<file path="config.mk">
export PLATFORM = ihp-sg13g2
export DESIGN_NAME = if_fetch_unit
export DESIGN_NICKNAME = d
export VERILOG_FILES = /design/src/rtl/if_fetch_unit.sv
export SDC_FILE = /design/constraint.sdc
export NUM_CORES = 1
export LEC_CHECK = 0
export ABC_AREA = 0
export BUFFER_PORTS_ARGS = -buffer_cell sg13g2_buf_2
export CORE_MARGIN = 24
export CORE_UTILIZATION = 40
export CTS_BUF_LIST = sg13g2_buf_2 sg13g2_buf_4 sg13g2_buf_8
export CTS_CLUSTER_DIAMETER = 100
export DETAILED_ROUTE_END_ITERATION = 12
export PLACE_DENSITY = 0.68
export SETUP_SLACK_MARGIN = 0.2
export SLEW_MARGIN = 25
export SYNTH_ARGS = -nofsm -noshare
export SYNTH_HDL_FRONTEND = slang
export SYNTH_SLANG_ARGS = --single-unit
</file>
<file path="constraint.sdc">
create_clock -name clk -period 2 [get_ports clk]
set_input_delay 0.1 -clock clk [delete_from_list [all_inputs] [get_ports clk]]
set_output_delay 0.1 -clock clk [all_outputs]
set_load 0.05 [all_outputs]
</file>
<file path="src/rtl/if_fetch_unit.sv">
// Instruction-fetch front end: owns the fetch PC, issues in-order imem requests under a
// credit limit, buffers returned words with their PCs and drops wrong-path responses after redirects.
module if_fetch_unit #(
    parameter logic [31:0] RESET_PC   = 32'h0000_0000,
    parameter int          FIFO_DEPTH = 2
) (
    input  logic        clk,
    input  logic        rst_n,
    output logic        imem_req,
    output logic [31:0] imem_addr,
    input  logic        imem_gnt,
    input  logic        imem_rvalid,
    input  logic [31:0] imem_rdata,
    input  logic        stall_f,
    input  logic        redirect_valid,
    input  logic [31:0] redirect_pc,
    output logic        valid_f,
    output logic [31:0] instr_f,
    output logic [31:0] pc_f,
    output logic [31:0] pcplus4_f
);
    localparam int PTR_W  = $clog2(FIFO_DEPTH);
    localparam int CNT_W  = $clog2(FIFO_DEPTH + 1);
    localparam int SUM_W  = CNT_W + 1;
    localparam int DISC_W = 8;

    logic [31:0]       fetch_pc_q, fetch_pc_d;
    logic [CNT_W-1:0]  outstanding_q, outstanding_d;
    logic [CNT_W-1:0]  fifo_cnt_q, fifo_cnt_d;
    logic [DISC_W-1:0] discard_q, discard_d;
    logic [PTR_W-1:0]  fifo_wr_q, fifo_wr_d, fifo_rd_q, fifo_rd_d;
    logic [PTR_W-1:0]  pcq_wr_q, pcq_wr_d, pcq_rd_q, pcq_rd_d;

    logic [31:0] fifo_instr_q [FIFO_DEPTH];
    logic [31:0] fifo_instr_d [FIFO_DEPTH];
    logic [31:0] fifo_pc_q    [FIFO_DEPTH];
    logic [31:0] fifo_pc_d    [FIFO_DEPTH];
    logic [31:0] pcq_pc_q     [FIFO_DEPTH];
    logic [31:0] pcq_pc_d     [FIFO_DEPTH];

    logic [SUM_W-1:0] credit_used;
    logic handshake, rsp_accept, rsp_discard, rsp_any, pop;

    // Outstanding requests plus buffered words never exceed the FIFO depth, so a
    // returning word always has a slot even when nothing is being popped.
    always_comb begin
        credit_used = {1'b0, outstanding_q} + {1'b0, fifo_cnt_q};
        imem_req    = rst_n & ~redirect_valid & (credit_used < SUM_W'(FIFO_DEPTH));
        imem_addr   = fetch_pc_q;
        handshake   = imem_req & imem_gnt;
        rsp_discard = imem_rvalid & (discard_q != '0);
        rsp_accept  = imem_rvalid & (discard_q == '0) & (outstanding_q != '0);
        rsp_any     = rsp_discard | rsp_accept;
        valid_f     = (fifo_cnt_q != '0);
        pop         = valid_f & ~stall_f;
    end

    always_comb begin
        instr_f   = 32'h0000_0000;
        pc_f      = 32'hFFFF_FFFF;
        pcplus4_f = 32'hFFFF_FFFF;
        if (valid_f) begin
            instr_f   = fifo_instr_q[fifo_rd_q];
            pc_f      = fifo_pc_q[fifo_rd_q];
            pcplus4_f = fifo_pc_q[fifo_rd_q] + 32'd4;
        end
    end

    always_comb begin
        fetch_pc_d    = fetch_pc_q;
        outstanding_d = outstanding_q;
        fifo_cnt_d    = fifo_cnt_q;
        discard_d     = discard_q;
        fifo_wr_d     = fifo_wr_q;
        fifo_rd_d     = fifo_rd_q;
        pcq_wr_d      = pcq_wr_q;
        pcq_rd_d      = pcq_rd_q;
        fifo_instr_d  = fifo_instr_q;
        fifo_pc_d     = fifo_pc_q;
        pcq_pc_d      = pcq_pc_q;

        if (redirect_valid) begin
            // Every request still in flight becomes a response to throw away;
            // one arriving this very cycle is already accounted for.
            fetch_pc_d    = redirect_pc & 32'hFFFF_FFFC;
            discard_d     = discard_q + DISC_W'(outstanding_q) - DISC_W'(rsp_any);
            outstanding_d = '0;
            fifo_cnt_d    = '0;
            fifo_wr_d     = '0;
            fifo_rd_d     = '0;
            pcq_wr_d      = '0;
            pcq_rd_d      = '0;
        end else begin
            if (handshake) begin
                pcq_pc_d[pcq_wr_q] = fetch_pc_q;
                pcq_wr_d           = pcq_wr_q + PTR_W'(1);
                fetch_pc_d         = fetch_pc_q + 32'd4;
            end
            if (rsp_discard) begin
                discard_d = discard_q - DISC_W'(1);
            end
            if (rsp_accept) begin
                fifo_instr_d[fifo_wr_q] = imem_rdata;
                fifo_pc_d[fifo_wr_q]    = pcq_pc_q[pcq_rd_q];
                fifo_wr_d               = fifo_wr_q + PTR_W'(1);
                pcq_rd_d                = pcq_rd_q + PTR_W'(1);
            end
            if (pop) begin
                fifo_rd_d = fifo_rd_q + PTR_W'(1);
            end
            outstanding_d = outstanding_q + CNT_W'(handshake) - CNT_W'(rsp_accept);
            fifo_cnt_d    = fifo_cnt_q + CNT_W'(rsp_accept) - CNT_W'(pop);
        end
    end

    always_ff @(posedge clk) begin
        if (!rst_n) begin
            fetch_pc_q    <= RESET_PC;
            outstanding_q <= '0;
            fifo_cnt_q    <= '0;
            discard_q     <= '0;
            fifo_wr_q     <= '0;
            fifo_rd_q     <= '0;
            pcq_wr_q      <= '0;
            pcq_rd_q      <= '0;
        end else begin
            fetch_pc_q    <= fetch_pc_d;
            outstanding_q <= outstanding_d;
            fifo_cnt_q    <= fifo_cnt_d;
            discard_q     <= discard_d;
            fifo_wr_q     <= fifo_wr_d;
            fifo_rd_q     <= fifo_rd_d;
            pcq_wr_q      <= pcq_wr_d;
            pcq_rd_q      <= pcq_rd_d;
        end
    end

    // Storage slots carry no reset: their contents only matter while the counts say so.
    generate
        for (genvar gi = 0; gi < FIFO_DEPTH; gi++) begin : g_slot
            always_ff @(posedge clk) begin
                fifo_instr_q[gi] <= fifo_instr_d[gi];
                fifo_pc_q[gi]    <= fifo_pc_d[gi];
                pcq_pc_q[gi]     <= pcq_pc_d[gi];
            end
        end
    endgenerate

    stray_rvalid_a: assert property (@(posedge clk) disable iff (!rst_n)
        imem_rvalid |-> (outstanding_q != '0 || discard_q != '0));

endmodule
</file>
==> out/summary.txt, run 1 <==
Status: finished, final reports clean
Largest net degree at the start of global routing: 9
Antenna cell count: 0
Metal2 WL: 22300 um
Reg-to-reg startpoint: discard_q[2]$_SDFFE_PN0P_
Register area share after synthesis: 0.497
Die height: 286 um
Gate Count Post-Synth: 1198
Port bufs: 195
Cell variety after synth: 36
Vias in the first global route: 10200
Fmax: 0.556 GHz
ANT nets after route: 0
Core Rows: 62
Final wirelength: 47200 um
PD cells: 388 mW/mm^2
Area grow syn2layout: 23.8%
Synth top area share: 0.497
Crit share post-route: 0.900
Hold Path End: fifo_instr_q[30]$_DFFE_PP_
Top post-synthesis cells by area: dfrbpq_1 (50%), mux2_1 (20%), nand2_1 (4.1%)
Placer Congestion: 0.593
Slew headroom: 0.803
CP arrival: 1700 ps
Placed inst area: 0.0258 mm^2
Crit. End Element: output port
Mean Syn Cell Area: 18.9 um^2
H-tree Lvls: 3
Starting Density: 0.407
CTS max path bufs: 3
IO Count: 200
Reg2reg end: fifo_pc_q[52]$_DFFE_PP_
Die Area: 0.0818 mm^2
Global-route wire length before repair: 70900 um
Fin area: 0.0280 mm^2
Synthesized flop and latch total: 230
Well tap count: 0
Hold Startpoint: imem_rdata[30]
Gr ovfl total: 0
Overall Global Routing Usage: 0.0736
Initial antenna violation count: 0
WS Path Type: reg2out
Die W: 286 um
Post-synth top cells: mux2_1 (249), dfrbpq_1 (230), nand2_1 (127), a21oi_1 (80), buf_1 (67)
Max-fanout violation count: 0
Violation count after the first detailed-route iteration: 578
CTS buffer count: 38
Nets@finish: 1795
Reg2reg setup slack: 390 ps
Fin crit period: 1800 ps
Setup TNS: 0 ps
Residual DRC: 0
First-pass iteration count of the detailed router: 6
Worst reg2reg path depth: 8
Vias per cell: 5.68
Most common cell in the netlist: mux2_1
RSZ-0062 raised after global routing: true
Worst Setup Start Kind: flop
HPWL Detailed: 36900 um
VDD IR-drop max: 15.2 mV
Area of the mapped netlist: 0.0227 mm^2
Fin. Hold Viols: 0
Final setup violation count: 0
Share of layout cells above drive strength 1: 0.191
Max Slew Vio Count: 0
Root Buffer: buf_8
Hold Path Stages: 2
Crit Path Max Fanout: 8
Clock Sinks: 230
Worst Hold Class: in2reg
Leak: 1890 nW
Clock Pin Slew Worst Setup and Hold Paths: 30 ps
Yosys top cell by area: dfrbpq_1
Core area: 0.0557 mm^2
Clock Skew: 7.53 ps
Routed wl Metal3: 23600 um
Maxcap violations: 0
TritonCTS clock tree: built
Yosys warns: 1
Dominant synthesized flop cell: dfrbpq_1
Wire per inst: 27.3 um
Worst Tran Pin Value: 493 ps
Clock network latency to the later pin of the worst-skew pair: 280 ps
Wire length on Metal4: 1330 um
Data required, critical path: 1900 ps
Via count: 9807
[worst max-delay path: stages (launching register included)]
cell	delay [ps]
dfrbpq_2	210
buf_8	100
nand2b_1	100
o21ai_1	100
buf_2	130
nand4_1	140
buf_4	150
buf_1	100
nor3_2	100
mux2_1	180
buf_4	110
[area by class of cell]
| cell class | count | area [um^2] |
|---|---|---|
| timing repair buffer | 374 | 3930 |
| fill | 3130 | 27600 |
| tie | 232 | 1680 |
| clock inverter | 1 | 7.26 |
| inverter | 24 | 138 |
| multi-input combinational | 825 | 10000 |
| clock buffer | 41 | 967 |
| sequential | 230 | 11300 |
[flip-flops by register name, indices dropped and copies added (netlist names)]
| register | cells |
|---|---|
| fifo_wr_q | 1 |
| imem_addr | 30 |
| fifo_rd_q | 1 |
| pcq_wr_q | 1 |
| fifo_pc_q | 60 |
| outstanding_q | 2 |
| discard_q | 8 |
| pcq_pc_q | 60 |
| fifo_cnt_q | 2 |
| pcq_rd_q | 1 |
| fifo_instr_q | 64 |
[cell families after synthesis]
family | synth area share
and+or+nand+nor | 0.153
muxes | 0.199
DFF | 0.497
AOI/OAI and AO/OA | 0.0685
buffers and inverters | 0.0654
xor gates and xnor gates | 0.0154
other | 0.000641
[metal layers]
metal	up-vias	track usage	part of all wire
Metal1	5183	-	-
Metal2	4428	0.166	0.47
Metal3	196	0.130	0.50
Metal4	0	0.000736	0.028
Metal5	-	0	0
[placed cells by master, fill, tap and decap left out, types with 2 or more instances in the layout]
| master | instances |
|---|---|
| a21oi_1 | 75 |
| nor4_1 | 7 |
| inv_2 | 2 |
| nor3_2 | 7 |
| a21o_1 | 9 |
| buf_16 | 3 |
| xnor2_1 | 14 |
| nand4_1 | 30 |
| mux2_1 | 247 |
| a221oi_1 | 3 |
| or3_1 | 3 |
| buf_2 | 207 |
| or2_1 | 21 |
| inv_1 | 22 |
| nand2_2 | 4 |
| and3_1 | 11 |
| dfrbpq_1 | 229 |
| nand3_1 | 56 |
| nand2_1 | 124 |
| and4_1 | 4 |
| tielo | 2 |
| nor3_1 | 12 |
| buf_4 | 24 |
| o21ai_1 | 58 |
| buf_8 | 60 |
| nand2b_1 | 12 |
| a22oi_1 | 13 |
| and2_1 | 36 |
| mux2_2 | 2 |
| nor2b_1 | 9 |
| dlygate4sd3_1 | 27 |
| tiehi | 230 |
| xor2_1 | 10 |
| nand3b_1 | 4 |
| a21oi_2 | 5 |
| buf_1 | 94 |
| nor4_2 | 9 |
| nor2_1 | 35 |
[per-stage QoR]
step	power (W)	hold WS, ps	std cells	worst slack (ps)	util
4_1_cts	0.0109	0.00361	1700	172	0.491
3_3_place_gp	0.00818	273	1635	200	0.464
2_1_floorplan	0.00800	206	1428	475	-
6_report	0.0109	30.8	1727	200	0.503
3_5_place_dp	0.00821	281	1635	178	0.464
5_1_grt	0.0113	0.217	1727	78.9	0.503
[repair_timing]
action                                 4_1_cts  5_1_grt
setup buffers                               11       12
resized for setup                           50       51
setup endpoints to repair                   65       60
hold buffers                                12       15
endpoints found under the hold margin       13       18
pin swaps                                    8       21
[worst max-delay path by stage]
stage | slack [ps] | cells past startpoint | startpoint | endpoint
detailed placement | 180 | 9 | fifo_rd_q$_SDFFE_PP0P_ | pcplus4_f[31]
global placement | 200 | 9 | fifo_rd_q$_SDFFE_PP0P_ | pcplus4_f[31]
floorplan | 480 | 8 | fifo_rd_q$_SDFFE_PP0P_ | pcplus4_f[24]
CTS | 170 | 10 | fifo_rd_q$_SDFFE_PP0P_ | pcplus4_f[31]
global route | 80 | 11 | fifo_rd_q$_SDFFE_PP0P_ | pcplus4_f[25]
finish | 200 | 10 | fifo_rd_q$_SDFFE_PP0P_ | pcplus4_f[24]
[report_power, final]
part / internal, W / total [W] / switching [W]
Combinational: 0.000551 / 0.00110 / 0.000549
Sequential: 0.00688 / 0.00711 / 0.000226
Clock: 0.00151 / 0.00267 / 0.00116
No activity file was read; power rests on OpenSTA's default activity.
==> run 2, diff against run 1 <==
--- a/config.mk
+++ b/config.mk
@@ -7,7 +7,6 @@
 export LEC_CHECK = 0
 export ABC_AREA = 0
 export BUFFER_PORTS_ARGS = -buffer_cell sg13g2_buf_2
-export CORE_MARGIN = 24
 export CORE_UTILIZATION = 40
 export CTS_BUF_LIST = sg13g2_buf_2 sg13g2_buf_4 sg13g2_buf_8
 export CTS_CLUSTER_DIAMETER = 100
==> run 2 against run 1 <==
Against the previous run:
- worst setup slack worse by 44 ps
- die area down 8.9%
- sequential power about the same
- sequential share of layout area up 0.052 points
- worst hold slack worse by 2.3 ps
- critical path depth down 1
- via count down 0.90%
- global-route usage up 0.39 points
- cell count up 0.23%
- clock skew up 3.1 ps
- critical endpoint is now pcplus4_f[22]
==> out/summary.txt, run 2 (same netlist as run 1, synthesis figures left out) <==
Leak: 1900 nW (+0.40%)
Starting Density: 0.407 (unchanged)
Hold Path Stages: 2 (unchanged)
Max Slew Vio Count: 0 (unchanged)
Crit share post-route: 0.922 (+0.0219)
Worst Tran Pin Value: 457 ps (-36.4 ps)
Fin crit period: 1840 ps (+43.8 ps)
Number of flip-flops in the largest register: 64 (unchanged)
Die height: 273 um (-4.5%)
Crit. End Element: output port
VDD IR-drop max: 3.52 mV (-77%)
Residual DRC: 0 (unchanged)
Initial antenna violation count: 0 (unchanged)
Commonest cells after routing, fill and taps aside: mux2_1 (244), tiehi (230), dfrbpq_1 (229)
Nets@finish: 1799 (+0.22%)
Gr ovfl total: 0 (unchanged)
Largest net degree at the start of global routing: 9 (unchanged)
Core Rows: 62 (unchanged)
HPWL Detailed: 35600 um (-3.6%)
Most common cell after layout, fill and taps aside: mux2_1
Final setup violation count: 0 (unchanged)
Final wirelength: 45800 um (-3.0%)
Fmax: 0.543 GHz (-2.4%)
Port bufs: 195 (unchanged)
Crit Path Max Fanout: 8 (unchanged)
Well tap count: 0 (unchanged)
Clock Pin Slew Worst Setup and Hold Paths: 30 ps (about the same)
Worst reg2reg path depth: 7 (-1)
Worst Setup Start Kind: flop
Vias in the first global route: 9983 (-1.9%)
IO Count: 200 (unchanged)
CP arrival: 1740 ps (+40 ps)
Wire per inst: 26.5 um (-3.2%)
WS Path Type: reg2out
Root Buffer: buf_8
TritonCTS clock tree: built
RSZ-0062 raised after global routing: true
Die W: 273 um (-4.5%)
Largest regs: fifo_instr_q (64), fifo_pc_q (60), pcq_pc_q (60)
Via count: 9719 (-0.90%)
Vias per cell: 5.61 (-1.1%)
Die Area: 0.0745 mm^2 (-8.9%)
Hold Startpoint: imem_rdata[28]
PD cells: 388 mW/mm^2 (about the same)
Area grow syn2layout: 23.6%
Clock Skew: 10.6 ps (+3.09 ps)
Antenna cell count: 0 (unchanged)
ANT nets after route: 0 (unchanged)
Hold Slack: 28.5 ps (-2.26 ps)
Global-route wire length before repair: 68600 um (-3.3%)
Violation count after the first detailed-route iteration: 430 (-26%)
H-tree Lvls: 3 (unchanged)
Fin. Hold Viols: 0 (unchanged)
Max-fanout violation count: 0 (unchanged)
Share of layout cells above drive strength 1: 0.187 (-0.00449)
CTS max path bufs: 3 (unchanged)
Core Util, Final: 0.503 (-0.000652)
Setup TNS: 0 ps (unchanged)
Overall Global Routing Usage: 0.0775 (+0.00390)
Slew headroom: 0.818 (+0.0145)
CP Launch Point: fifo_rd_q$_SDFFE_PP0P_
Clock Sinks: 230 (unchanged)
First-pass iteration count of the detailed router: 4 (-2)
Worst Hold Class: in2reg
Core area: 0.0557 mm^2 (unchanged)
Reg-to-reg startpoint: imem_addr[12]$_SDFFE_PN0P_
Clock network latency to the later pin of the worst-skew pair: 280 ps (about the same)
CTS buffer count: 38 (unchanged)
Status: finished, final reports clean
Register name with the most flops: fifo_instr_q
Placer Congestion: 0.537 (-9.4%)
Maxcap violations: 0 (unchanged)
Data required, critical path: 1900 ps (about the same)
[run 2: cell types whose count changed in the layout (fill, tap and decap cells not counted), sizes merged]
cell,previous run,this run
dlygate4sd3,27,19
buf,388,400
[run 2: through the flow]
step	total power [W]	std cells	instance area [um^2]	worst slack, ps
floorplan	0.00800	1428	24300	475
global placement	0.00818	1633	25800	228
CTS	0.0109	1702	27400	179
finish	0.0109	1731	28000	157
global route	0.0112	1731	28000	28.3
detailed placement	0.00821	1633	25800	182
[run 2: area by class of cell]
type,count,area (um^2)
timing repair buffer,378,3910
inverter,24,134
clock inverter,1,7.26
clock buffer,41,967
sequential,230,11300
fill,3111,27700
tie,232,1680
multi-input combinational,825,10000
[run 2: worst paths after layout]
path              slack, ps                    endpoint
hold / removal           30  fifo_instr_q[60]$_DFFE_PP_
setup / recovery        160               pcplus4_f[22]
hold reg to reg         280      pcq_pc_q[16]$_DFFE_PP_
setup reg to reg        360  imem_addr[24]$_SDFFE_PN0P_
[run 2: per-layer routing]
metal / vias up / GRT usage / routed length [um]
Metal2: 4316 / 0.175 / 22000
Metal3: 212 / 0.138 / 22600
Metal1: 5191 / - / -
Metal5: - / 0 / 0
Metal4: 0 / 0 / 1250
[run 2: worst max-delay path, cell delays in order, from the launching register on]
cell and delay, ps:
dfrbpq_2 220, buf_8 100, nand2b_1 110, o21ai_1 240, nand4_1 150, buf_4 150, buf_8 90, or3_1 170
a21o_1 120, buf_4 110
[run 2: what timing repair did]
| action | CTS | global route |
|---|---|---|
| setup buffers | 16 | 21 |
| endpoints found under the hold margin | 14 | 10 |
| gates resized for setup | 55 | 54 |
| endpoints found under the setup margin | 56 | 59 |
| hold buffers | 11 | 8 |
| pin swaps | 10 | 19 |
| gates cloned | 0 | 0 |
[run 2: power by group]
| part | total (W) | internal, W | switching, W |
|---|---|---|---|
| clock | 0.00267 | 0.00151 | 0.00116 |
| sequential | 0.00711 | 0.00688 | 0.000227 |
| combinational | 0.00109 | 0.000546 | 0.000544 |
